### src/rtl/output_port_pkg.sv
// Shared constants for the OUT port: bus word size and default FIFO depth.
package output_port_pkg;

  localparam int unsigned WORD_SIZE      = 4;
  localparam int unsigned OUT_FIFO_DEPTH = 4;

endpackage

### src/rtl/output_port_fifo_ram.sv
// DEPTH x WIDTH register array for the OUT FIFO: synchronous write, asynchronous read.
module output_fifo_ram #(
  parameter int unsigned WIDTH  = 4,
  parameter int unsigned DEPTH  = 4,
  parameter int unsigned ADDR_W = $clog2(DEPTH)
) (
  input  logic              clk,
  input  logic              we,
  input  logic [ADDR_W-1:0] waddr,
  input  logic [WIDTH-1:0]  wdata,
  input  logic [ADDR_W-1:0] raddr,
  output logic [WIDTH-1:0]  rdata
);

  // Storage is deliberately not reset; out_data is masked by occupancy upstream.
  logic [WIDTH-1:0] mem [DEPTH];

  always_ff @(posedge clk) begin
    if (we) begin
      mem[waddr] <= wdata;
    end
  end

  assign rdata = mem[raddr];

endmodule

### src/rtl/output_port.sv
// OUT port: captures bus words into a small FIFO drained by the host over valid/ready,
// stalling control while full and flagging captures dropped while full.
module output_port
  import output_port_pkg::*;
#(
  parameter int unsigned WIDTH  = WORD_SIZE,
  parameter int unsigned DEPTH  = OUT_FIFO_DEPTH,
  parameter int unsigned ADDR_W = $clog2(DEPTH)
) (
  input  logic              clk,
  input  logic              reset,
  input  logic              capture,
  input  logic [WIDTH-1:0]  bus_in,
  output logic              stall,
  output logic [WIDTH-1:0]  out_data,
  output logic              out_valid,
  input  logic              out_ready,
  output logic [ADDR_W:0]   count,
  output logic              overflow,
  input  logic              clear_overflow
);

  localparam int unsigned CntW = ADDR_W + 1;
  localparam logic [CntW-1:0] FullCount = CntW'(DEPTH);

  logic [ADDR_W-1:0] wr_ptr_q, wr_ptr_d;
  logic [ADDR_W-1:0] rd_ptr_q, rd_ptr_d;
  logic [CntW-1:0]   count_q, count_d;
  logic              overflow_q, overflow_d;
  logic              full, push, pop, drop;
  logic [WIDTH-1:0]  ram_rdata;

  assign full      = (count_q == FullCount);
  assign out_valid = (count_q != '0);
  assign pop       = out_valid & out_ready;
  // A pop in the same cycle frees the slot, so a capture while full is still accepted.
  assign push      = capture & (~full | pop);
  assign drop      = capture & full & ~pop;

  always_comb begin
    wr_ptr_d   = wr_ptr_q;
    rd_ptr_d   = rd_ptr_q;
    count_d    = count_q;
    overflow_d = overflow_q;

    if (push) begin
      wr_ptr_d = wr_ptr_q + ADDR_W'(1);
    end
    if (pop) begin
      rd_ptr_d = rd_ptr_q + ADDR_W'(1);
    end

    unique case ({push, pop})
      2'b10:   count_d = count_q + CntW'(1);
      2'b01:   count_d = count_q - CntW'(1);
      default: count_d = count_q;
    endcase

    // Set beats clear when both happen in one cycle.
    if (drop) begin
      overflow_d = 1'b1;
    end else if (clear_overflow) begin
      overflow_d = 1'b0;
    end
  end

  always_ff @(posedge clk or negedge reset) begin
    if (!reset) begin
      wr_ptr_q   <= '0;
      rd_ptr_q   <= '0;
      count_q    <= '0;
      overflow_q <= 1'b0;
    end else begin
      wr_ptr_q   <= wr_ptr_d;
      rd_ptr_q   <= rd_ptr_d;
      count_q    <= count_d;
      overflow_q <= overflow_d;
    end
  end

  output_fifo_ram #(
    .WIDTH  (WIDTH),
    .DEPTH  (DEPTH),
    .ADDR_W (ADDR_W)
  ) u_ram (
    .clk   (clk),
    .we    (push),
    .waddr (wr_ptr_q),
    .wdata (bus_in),
    .raddr (rd_ptr_q),
    .rdata (ram_rdata)
  );

  // Zero when empty so the word can be OR-combined onto a shared bus safely.
  assign out_data = out_valid ? ram_rdata : '0;
  assign stall    = full;
  assign count    = count_q;
  assign overflow = overflow_q;

endmodule

### config.mk
export PLATFORM = asap7
export DESIGN_NAME = output_port
export DESIGN_NICKNAME = d
export VERILOG_FILES = /design/src/rtl/output_port_pkg.sv /design/src/rtl/output_port_fifo_ram.sv /design/src/rtl/output_port.sv
export SDC_FILE = /design/constraint.sdc
export NUM_CORES = 1
export LEC_CHECK = 0
export BUFFER_PORTS_ARGS = -buffer_cell BUFx2_ASAP7_75t_R
export CORE_MARGIN = 1.5
export CORE_UTILIZATION = 54
export CORNER = TC
export DETAILED_ROUTE_END_ITERATION = 8
export PLACE_DENSITY = 0.87
export REMOVE_ABC_BUFFERS = 1
export SETUP_SLACK_MARGIN = 20.0
export SYNTH_ARGS = -nofsm -noshare
export SYNTH_HDL_FRONTEND = slang
export SYNTH_SLANG_ARGS = --single-unit
### constraint.sdc
# times in ps, capacitances in fF
create_clock -name clk -period 285 [get_ports clk]
set_clock_uncertainty 5 [all_clocks]
set_input_delay 42.75 -clock clk [delete_from_list [all_inputs] [get_ports clk]]
set_output_delay 42.75 -clock clk [all_outputs]
set_load 5 [all_outputs]
==> results of run 1 <==
final timing paths:
path	to	slack [ps]	start	depth (start not counted)
min in group asynchronous	rd_ptr_q[0]	7	reset	3
min reg2reg	u_ram.mem[3][1]	60	u_ram.mem[3][1]	2
max reg2reg	u_ram.mem[1][0]	37	count[2]	5
min	overflow	2	clear_overflow	3
max in group asynchronous	wr_ptr_q[1]	249	reset	3
max	out_data[0]	-10	rd_ptr_q[0]	5
critical path: stages, from the launching register on:
cell and delay [ps]:
DFFASRHQNx1 77, BUFx3 30, NAND2x1 9, OA211x2 34, OA21x2 25, BUFx6f 19
metal layers:
| metal | vias up | part of all wire |
|---|---|---|
| M6 | 0 | 0 |
| M7 | - | 0 |
| M3 | 89 | 0.51 |
| M4 | 18 | 0.10 |
| M5 | 0 | 0.055 |
| M1 | 525 | - |
| M2 | 695 | 0.33 |
repair_timing:
item                       in CTS  in global routing
setup endpoints to repair       6                  6
cloned                          2                  0
gates resized for setup        19                  2
setup buffers                   3                  2
hold endpoints to repair        8                  0
hold buffers                    2                  0
pin swaps                       2                  1
per-stage QoR:
step | cell area [sq um] | worst slack (ps)
after floorplan | 18.3 | 42.4
after global placement | 21.2 | 48.1
after detailed placement | 21.2 | 42.0
after CTS | 22.5 | -6.43
after global routing | 22.7 | -16.0
final | 22.7 | -9.96
state kept, by name, indices dropped and copies added (netlist names):
signal	cells
count	3
overflow	1
rd_ptr_q	2
u_ram.mem	16
wr_ptr_q	2
layout make-up:
| cell class | count | area, sq um | area share |
|---|---|---|---|
| Multi-Input combinational cell | 88 | 9.43 | 0.415 |
| Sequential cell | 24 | 7.70 | 0.339 |
| Timing Repair Buffer | 31 | 2.86 | 0.126 |
| Tap cell | 42 | 1.22 | 0.0539 |
| Inverter | 18 | 0.860 | 0.0379 |
| Tie cell | 8 | 0.350 | 0.0154 |
| Clock buffer | 3 | 0.219 | 0.00963 |
| Clock inverter | 1 | 0.0729 | 0.00321 |
cells in the final DEF (no fill, tap or decap), types with 2 or more instances in the layout:
master	instances
OA21x2	17
TIEHIx1	8
NOR2x1	2
AO21x2	4
BUFx3	11
BUFx2	17
XOR2x2	2
OA211x2	10
OR3x1	5
INVx1	16
BUFx6f	6
AO211x2	2
AOI21x1	3
DFFASRHQNx1	8
NAND2x1	20
AND3x1	6
XNOR2x2	2
AO32x1	2
AND2x2	2
AO21x1	3
DFFHQNx1	16
logic make-up (layout without fill, tap and decap cells):
group                     after synthesis  count (layout)
buffers and inverters                  25              53
and+or+nand+nor                        41              41
DFF                                    24              24
other                                   1               8
xor gates and xnor gates                4               4
AOI/OAI and AO/OA                      43              43
synth_stat cells, drive strengths merged:
| library cell | count |
|---|---|
| AND2 | 3 |
| AND3 | 6 |
| AND4 | 1 |
| AO21 | 7 |
| AO211 | 2 |
| AO32 | 2 |
| AOI21 | 3 |
| AOI211 | 1 |
| BUF | 7 |
| DFFASRHQN | 8 |
| DFFHQN | 16 |
| INV | 18 |
| NAND2 | 21 |
| NAND3 | 1 |
| NOR2 | 3 |
| OA21 | 17 |
| OA211 | 10 |
| OAI21 | 1 |
| OR3 | 5 |
| OR4 | 1 |
| TIEHI | 1 |
| XNOR2 | 2 |
| XOR2 | 2 |
power by group through the flow:
stage               combinational, mW  sequential, mW  clock [mW]
CTS                             0.365           0.211      0.0441
finish                          0.369           0.212      0.0442
floorplan                       0.237           0.235           0
detailed placement              0.318           0.217           0
global route                    0.384           0.214      0.0473
global placement                0.313           0.217           0
==> impl_metrics.py, run 1 <==
metrics = {
    "outcome": {
        "status": "complete, but fails checks",
        "violations": "negative setup slack",
    },
    "pwr": {
        "switching_share": 0.390,
        "power_density_mw_per_mm2": 27500,
        "power_frac_comb": 0.590,
        "clkPwrFrac": 0.071,
        "internal-power_mw": 0.381,
        "p_leak_nw": 17.8,
        "p_total_mw": 0.625,
        "switchingPower_mw": 0.244,
        "max-vdd-ir-drop_mv": 15.5,
        "seq_power_share": 0.339,
    },
    "synthesis": {
        "synth_simple_gate_area_frac": 0.207,
        "seq_area_frac_synth": 0.410,
        "ys_types": 31,
        "yosysWarnings": 1,
        "synth_seq_cells": 24,
        "synth_top_area_cell": "DFFHQNx1",
        "synth_comb_area_leader": "compound AO/OA/AOI/OAI gates",
        "synth_top_area_share": 0.249,
        "synthTopCellsByArea": "DFFHQNx1 (25%), DFFASRHQNx1 (16%), NAND2x1 (9.3%)",
        "postSynthAreaPerCell_sq_um": 0.136,
        "synth_area_sq_um": 18.8,
        "synth_fa_ha_area_frac": 0,
        "netlist_instances": 138,
        "synth_xor_xnor_area_share": 0.0342,
        "synth_compound_area_frac": 0.262,
    },
    "cts": {
        "root_buffer": "BUFx2",
        "clk_path_buf_depth": 2,
        "cts_inserted_buffers": 3,
        "htreeDepth": 1,
        "cts_num_sinks": 24,
        "cts_tree": "built",
        "insertion_delay_ps": 51,
        "cts.clk_slew.worst_paths_ps": 45,
    },
    "global_routing": {
        "gr-max-usage-layer": "M2",
        "m2_usage": 0.115,
        "grt_max_degree": 15,
        "grt_use_total": 0.0551,
        "grt.overflow.total": 0,
        "m3_usage": 0.111,
        "grt_pass1_vias": 1239,
        "grt_pass1_wl_microns": 563,
        "m4_usage": 0.0162,
    },
    "timing": {
        "fin_crit_ps": 295,
        "worst_slack_ps": -9.96,
        "finalHoldViolations": 0,
        "final-max-slew-violation-count": 0,
        "rsz0062_at_grt": "true",
        "finalCritPeriodShare": 1.03,
        "holdWs_ps": 2.18,
        "setup_viol": 4,
        "worst_pin_slew_ps": 80.1,
        "max_freq_ghz": 3.39,
        "fin_setup_tns_ps": -37.5,
        "relSlewSlack": 0.750,
    },
    "floorplan": {
        "die_x_microns": 8.89,
        "die_area_sq_um": 79.1,
        "die_h_microns": 8.89,
        "fp-row-count": 21,
        "core_area_sq_um": 33.1,
        "initial_utilization": 0.567,
        "io_pins": 19,
    },
    "critical_path": {
        "endpoint_kind": "primary output",
        "start_kind": "register",
        "cp_max_fo": 4,
        "crit_type": "reg2out",
        "critPathRequiredTime_ps": 237,
        "arrival_ps": 247,
    },
    "route": {
        "post-route-drc-count": 0,
        "ant_nets": 0,
        "initialDrtViolationCount": 60,
        "vias": 1327,
        "wl_microns": 344,
        "wl_m4_microns": 35,
        "wl_per_cell_microns": 1.60,
        "wl_m2_microns": 112,
        "drt-pass1-iter-count": 3,
        "wl_m3_microns": 177,
        "vias_per_cell": 6.17,
    },
    "cells_and_area": {
        "antennaDiodeCount": 0,
        "fill_cells": 158,
        "syn_to_final_growth_pct": 21.1,
        "final_cell_count_no_fill": 215,
        "final_nets": 183,
        "drive_gt1_frac": 0.462,
        "final_core_util": 0.687,
    },
    "run": {
        "maxCapViolCount": 0,
    },
    "min_path": {
        "hold_path_class": "in2reg",
    },
    "place": {
        "dp.cells": 202,
        "place.gp.congestion": 0.472,
        "io_buffers": 18,
        "dpl.hpwl_microns": 251,
    },
}
Power figures use the tool's default switching activity.
==> run 2: changes to the inputs <==
- REMOVE_ABC_BUFFERS: 1 -> default
==> run 2 against run 1 <==
Net effect:
- critical path type unchanged
- power decreased by 0.86%
- largest power group unchanged
- critical path depth unchanged
- the run still ends with negative setup slack unresolved
- utilization shrank 0.49 points
- die area unchanged
- clock power decreased by 0.9%
- worst hold slack better by 1.5 ps
- combinational power fell by 1%
- highest routed layer unchanged
- fmax up 2.5%
- sequential cell count stayed put
==> impl_metrics.py, run 2 (synthesized netlist as in run 1, its figures left out) <==
metrics = {
    "cells_and_area": {
        "drive_gt1_frac": 0.462,
        "final_nets": 181,
        "top_register": "u_ram.mem",
        "final_cell_mix": "NAND2x1 (20), OA21x2 (17), BUFx2 (17)",
        "antennaDiodeCount": 0,
        "syn_to_final_growth_pct": 20.2,
        "fill_cells": 159,
        "final_common_cell": "NAND2x1",
        "final_core_util": 0.682,
        "largest_reg_flops": 16,
    },
    "cts": {
        "clk_path_buf_depth": 2,
        "cts_num_sinks": 24,
        "htreeDepth": 1,
        "insertion_delay_ps": 50,
        "cts.clk_slew.worst_paths_ps": 41,
        "cts_inserted_buffers": 3,
        "cts_tree": "built",
        "root_buffer": "BUFx2",
    },
    "place": {
        "dpl.hpwl_microns": 259,
        "place.gp.congestion": 0.510,
        "place_ws_ps": 47.6,
        "io_buffers": 18,
    },
    "global_routing": {
        "grt_pass1_vias": 1271,
        "grt.overflow.total": 0,
        "grt_pass1_wl_microns": 563,
        "grt_max_degree": 18,
        "grt_use_total": 0.0548,
    },
    "floorplan": {
        "die_area_sq_um": 79.1,
        "die_x_microns": 8.89,
        "fp-row-count": 21,
        "die_h_microns": 8.89,
        "initial_utilization": 0.567,
        "io_pins": 19,
        "core_area_sq_um": 33.1,
    },
    "timing": {
        "worst_slack_ps": -2.78,
        "relSlewSlack": 0.761,
        "holdWs_ps": 3.69,
        "fin_setup_tns_ps": -8.46,
        "rsz0062_at_grt": "true",
        "setup_viol": 4,
        "fin_crit_ps": 288,
        "finalHoldViolations": 0,
        "worst_pin_slew_ps": 76.3,
        "max_freq_ghz": 3.47,
        "finalCritPeriodShare": 1.01,
        "final-max-slew-violation-count": 0,
    },
    "pwr": {
        "max-vdd-ir-drop_mv": 18.7,
        "internal-power_mw": 0.376,
        "switching_share": 0.393,
        "power_frac_comb": 0.589,
        "seq_power_share": 0.340,
        "switchingPower_mw": 0.243,
        "power_density_mw_per_mm2": 27500,
        "p_total_mw": 0.620,
        "clkPwrFrac": 0.071,
        "p_leak_nw": 17.7,
    },
    "outcome": {
        "violations": "negative setup slack",
        "status": "complete, but fails checks",
    },
    "route": {
        "vias": 1373,
        "wl_microns": 340,
        "vias_per_cell": 6.45,
        "post-route-drc-count": 0,
        "ant_nets": 0,
        "drt-pass1-iter-count": 2,
        "initialDrtViolationCount": 37,
        "wl_per_cell_microns": 1.60,
    },
    "critical_path": {
        "arrival_ps": 240,
        "crit_type": "reg2out",
        "cp_max_fo": 17,
        "critPathRequiredTime_ps": 237,
        "endpoint_kind": "primary output",
        "start_kind": "register",
    },
    "run": {
        "maxCapViolCount": 0,
    },
    "min_path": {
        "hold_path_class": "in2reg",
    },
}
==> run 2: cell count changes in the layout (fill, tap and decap cells not counted), sizes merged <==
cell and delta:
BUF -2
==> run 2: final cells by class <==
class | count | area [sq um] | share of cell area
clock buffers | 3 | 0.219 | 0.00970
clock inverters | 1 | 0.0729 | 0.00323
inverters | 18 | 0.875 | 0.0388
multi-input cells | 88 | 9.43 | 0.418
flip-flops and latches | 24 | 7.70 | 0.341
well taps | 42 | 1.22 | 0.0543
tie cells | 8 | 0.350 | 0.0155
repair buffers | 29 | 2.68 | 0.119
==> run 2: timing repair <==
item / CTS / global route
endpoints found under the setup margin: 6 / 6
pin swaps: 2 / 2
setup buffers: 4 / 1
hold buffers: 2 / 0
endpoints found under the hold margin: 8 / 0
resized for setup: 16 / 4
cloned: 0 / 0
==> run 2: worst paths after layout <==
kind | to | cells past startpoint | slack [ps] | startpoint
worst min register to register | u_ram.mem[3][0] | 2 | 60 | u_ram.mem[3][0]
worst max-delay path | out_data[3] | 5 | -3 | rd_ptr_q[0]
worst max register to register | u_ram.mem[1][2] | 6 | 30 | count[2]
max in group asynchronous | rd_ptr_q[0] | 3 | 249 | reset
worst min-delay path | overflow | 3 | 4 | clear_overflow
min in group asynchronous | wr_ptr_q[1] | 3 | 7 | reset
==> run 2: stage by stage <==
step | cells | area (sq um)
floorplan | 145 | 19.1
global placement | 202 | 21.2
finish | 213 | 22.6
global route | 213 | 22.6
detailed placement | 202 | 21.2
CTS | 212 | 22.4
==> run 2: power by group through the flow <==
stage	logic [mW]	clock network, mW	registers (mW)
finish	0.365	0.0438	0.211
global route	0.379	0.0462	0.214
CTS	0.360	0.0442	0.210
detailed placement	0.318	0	0.218
global placement	0.313	0	0.217
floorplan	0.276	0	0.212
==> run 2: worst max-delay path, stage by stage (launching register included) <==
cell and delay (ps):
DFFASRHQNx1 67, BUFx6f 28, NAND2x1 11, OA211x2 36, OA21x2 26, BUFx6f 19
==> run 2: layer usage <==
layer / global-route usage / wire (microns)
M7: 0 / 0
M4: 0.0183 / 31
M3: 0.116 / 175
M5: 0.0167 / 11
M6: 0 / 0
M2: 0.115 / 121
==> run 3: changes to the inputs <==
--- a/config.mk
+++ b/config.mk
@@ -7,3 +7,2 @@
 export LEC_CHECK = 0
-export BUFFER_PORTS_ARGS = -buffer_cell BUFx2_ASAP7_75t_R
 export CORE_MARGIN = 1.5
@@ -12,3 +11,4 @@
 export DETAILED_ROUTE_END_ITERATION = 8
-export PLACE_DENSITY = 0.87
+export DONT_BUFFER_PORTS = 1
+export PLACE_DENSITY = 0.84
 export SETUP_SLACK_MARGIN = 20.0
==> constraint.sdc (replaced) <==
# times in ps, capacitances in fF
create_clock -name clk -period 260 [get_ports clk]
set_clock_uncertainty 5 [all_clocks]
set_input_delay 26 -clock clk [delete_from_list [all_inputs] [get_ports clk]]
set_output_delay 26 -clock clk [all_outputs]
set_load 5 [all_outputs]
==> run 3 against run 2 <==
Net effect:
- the run still ends with negative setup slack unresolved
- count of clock-buffer cells in the layout is 1 higher
- sequential power is 9.5% higher
- sequential share of layout area is 1.3 points lower
- cell count is 5.6% higher
- wire length is 9.7% higher
- power is 10% higher
- via count is 3.4% higher
- register-to-register slack worse by 13 ps
- critical path depth is 1 lower
- cell area is 3.9% higher
- non-clock buffer count is 12 higher
- first-iteration DRC count is 32% higher
- critical endpoint unchanged
- highest routed layer unchanged
==> impl_metrics.py, run 3 (synthesized netlist as in run 1, its figures left out) <==
metrics = {
    "outcome": {
        "status": "complete, but fails checks",
        "violations": "negative setup slack",
    },
    "run": {
        "maxCapViolCount": 0,
    },
    "timing": {
        "fin_crit_ps": 261,
        "relSlewSlack": 0.776,
        "final-max-slew-violation-count": 0,
        "fin_setup_tns_ps": -1.70,
        "rsz0062_at_grt": "true",
        "finalCritPeriodShare": 1.00,
        "max_freq_ghz": 3.83,
        "finalHoldViolations": 0,
        "worst_pin_slew_ps": 71.7,
        "setup_viol": 3,
        "worst_slack_ps": -0.978,
    },
    "global_routing": {
        "grt_max_degree": 18,
        "grt_pass1_vias": 1287,
        "grt.overflow.total": 0,
        "grt_pass1_wl_microns": 579,
        "grt_use_total": 0.0560,
    },
    "cts": {
        "cts_inserted_buffers": 3,
        "htreeDepth": 1,
        "cts_num_sinks": 24,
        "cts_tree": "built",
        "root_buffer": "BUFx2",
        "cts.clk_slew.worst_paths_ps": 40,
        "clk_path_buf_depth": 2,
        "insertion_delay_ps": 48,
    },
    "route": {
        "wl_microns": 373,
        "initialDrtViolationCount": 49,
        "vias_per_cell": 6.31,
        "wl_m4_microns": 33,
        "post-route-drc-count": 0,
        "ant_nets": 0,
        "wl_m3_microns": 198,
        "vias": 1419,
        "drt-pass1-iter-count": 2,
        "wl_per_cell_microns": 1.66,
        "wl_m2_microns": 125,
    },
    "critical_path": {
        "cp_max_fo": 17,
        "critPathRequiredTime_ps": 229,
        "r2r_end": "u_ram.mem[1][0]",
        "crit_type": "reg2out",
        "start_kind": "register",
        "endpoint_kind": "primary output",
        "rrSetupSlack_ps": 17,
        "reg2reg_from": "count[1]",
        "arrival_ps": 230,
        "r2r_cells": 6,
    },
    "cells_and_area": {
        "fill_cells": 140,
        "final_cell_mix": "BUFx2 (26), NAND2x1 (20), OA21x2 (17)",
        "final_cell_count_no_fill": 225,
        "antennaDiodeCount": 0,
        "fin_area_sq_um": 23.4,
        "largest_reg_flops": 16,
        "drive_gt1_frac": 0.503,
        "regArea_sq_um": 7.70,
        "top_register": "u_ram.mem",
        "final_nets": 193,
        "syn_to_final_growth_pct": 24.9,
        "multi_input_area_sq_um": 9.43,
        "final_common_cell": "BUFx2",
    },
    "place": {
        "place_area_sq_um": 20.3,
        "dp.cells": 189,
        "io_buffers": 0,
        "place_ws_ps": 38.5,
        "place.gp.congestion": 0.525,
        "dpl.hpwl_microns": 241,
    },
    "min_path": {
        "holdPathEnd": "count[1]",
        "hold_path_depth": 3,
        "hold_path_class": "in2reg",
        "hp-start": "out_ready",
    },
    "pwr": {
        "p_leak_nw": 18.5,
        "power_density_mw_per_mm2": 29200,
        "max-vdd-ir-drop_mv": 17.4,
    },
    "floorplan": {
        "core_area_sq_um": 33.1,
        "fp-row-count": 21,
        "initial_utilization": 0.567,
        "io_pins": 19,
        "die_h_microns": 8.89,
        "die_x_microns": 8.89,
        "die_area_sq_um": 79.1,
    },
}
## run 3: cell count changes in the layout (fill, tap and decap cells not counted), moves of 2 or more
cell,before,now
BUFx6f,6,4
BUFx2,17,26
BUFx3,9,13
BUFx4f,0,2
## run 3: worst max-delay path, cell delays in order (launching register included)
cell	delay (ps)
DFFASRHQNx1	65
BUFx6f	28
NAND2x1	11
OA211x2	38
OA21x2	34
## run 3: metrics by stage
| step | hold slack (ps) | utilization | total power [mW] |
|---|---|---|---|
| after floorplan | -0.163 | - | 0.536 |
| after global placement | 0.0144 | 0.615 | 0.565 |
| after detailed placement | -0.0112 | 0.615 | 0.570 |
| after CTS | 0.607 | 0.685 | 0.647 |
| after global routing | 5.28 | 0.709 | 0.704 |
| final | 5.77 | 0.709 | 0.684 |
## run 3: where the power goes
group          internal, mW  total [mW]  switching [mW]
Sequential            0.193       0.231          0.0372
Clock                0.0190      0.0519          0.0329
Combinational         0.202       0.402           0.199
Total                 0.415       0.684           0.269
## run 3: timing repair
item	CTS	global route
setup endpoints to repair	6	11
endpoints found under the hold margin	29	1
setup buffers	3	6
pin swaps	8	7
hold buffers	22	1
resized for setup	4	6
gates cloned	0	0
## run 3: metal layers
layer,vias up,global-route usage,part of all wire
M4,18,0.0142,0.088
M5,0,0.0151,0.040
M1,545,-,-
M2,763,0.120,0.34
M7,-,0,0
M6,0,0,0
M3,93,0.121,0.53
## run 3: worst max-delay path by stage
stage	slack [ps]	cells past startpoint	endpoint	startpoint
after floorplan	33	5	out_data[2]	rd_ptr_q[0]
after global placement	48	4	u_ram.mem[1][0]	count[2]
after detailed placement	39	4	u_ram.mem[1][1]	count[2]
after CTS	-0.09	3	out_data[3]	rd_ptr_q[1]
after global routing	-5	4	out_data[3]	rd_ptr_q[0]
final	-1	4	out_data[3]	rd_ptr_q[0]
## run 3: layout make-up
| cell class | instances | share of cell area |
|---|---|---|
| tie | 8 | 0.0149 |
| tap | 42 | 0.0522 |
| multi-input combinational | 88 | 0.402 |
| inverter | 18 | 0.0379 |
| clock buffer | 4 | 0.0143 |
| timing repair buffer | 41 | 0.150 |
| sequential | 24 | 0.328 |
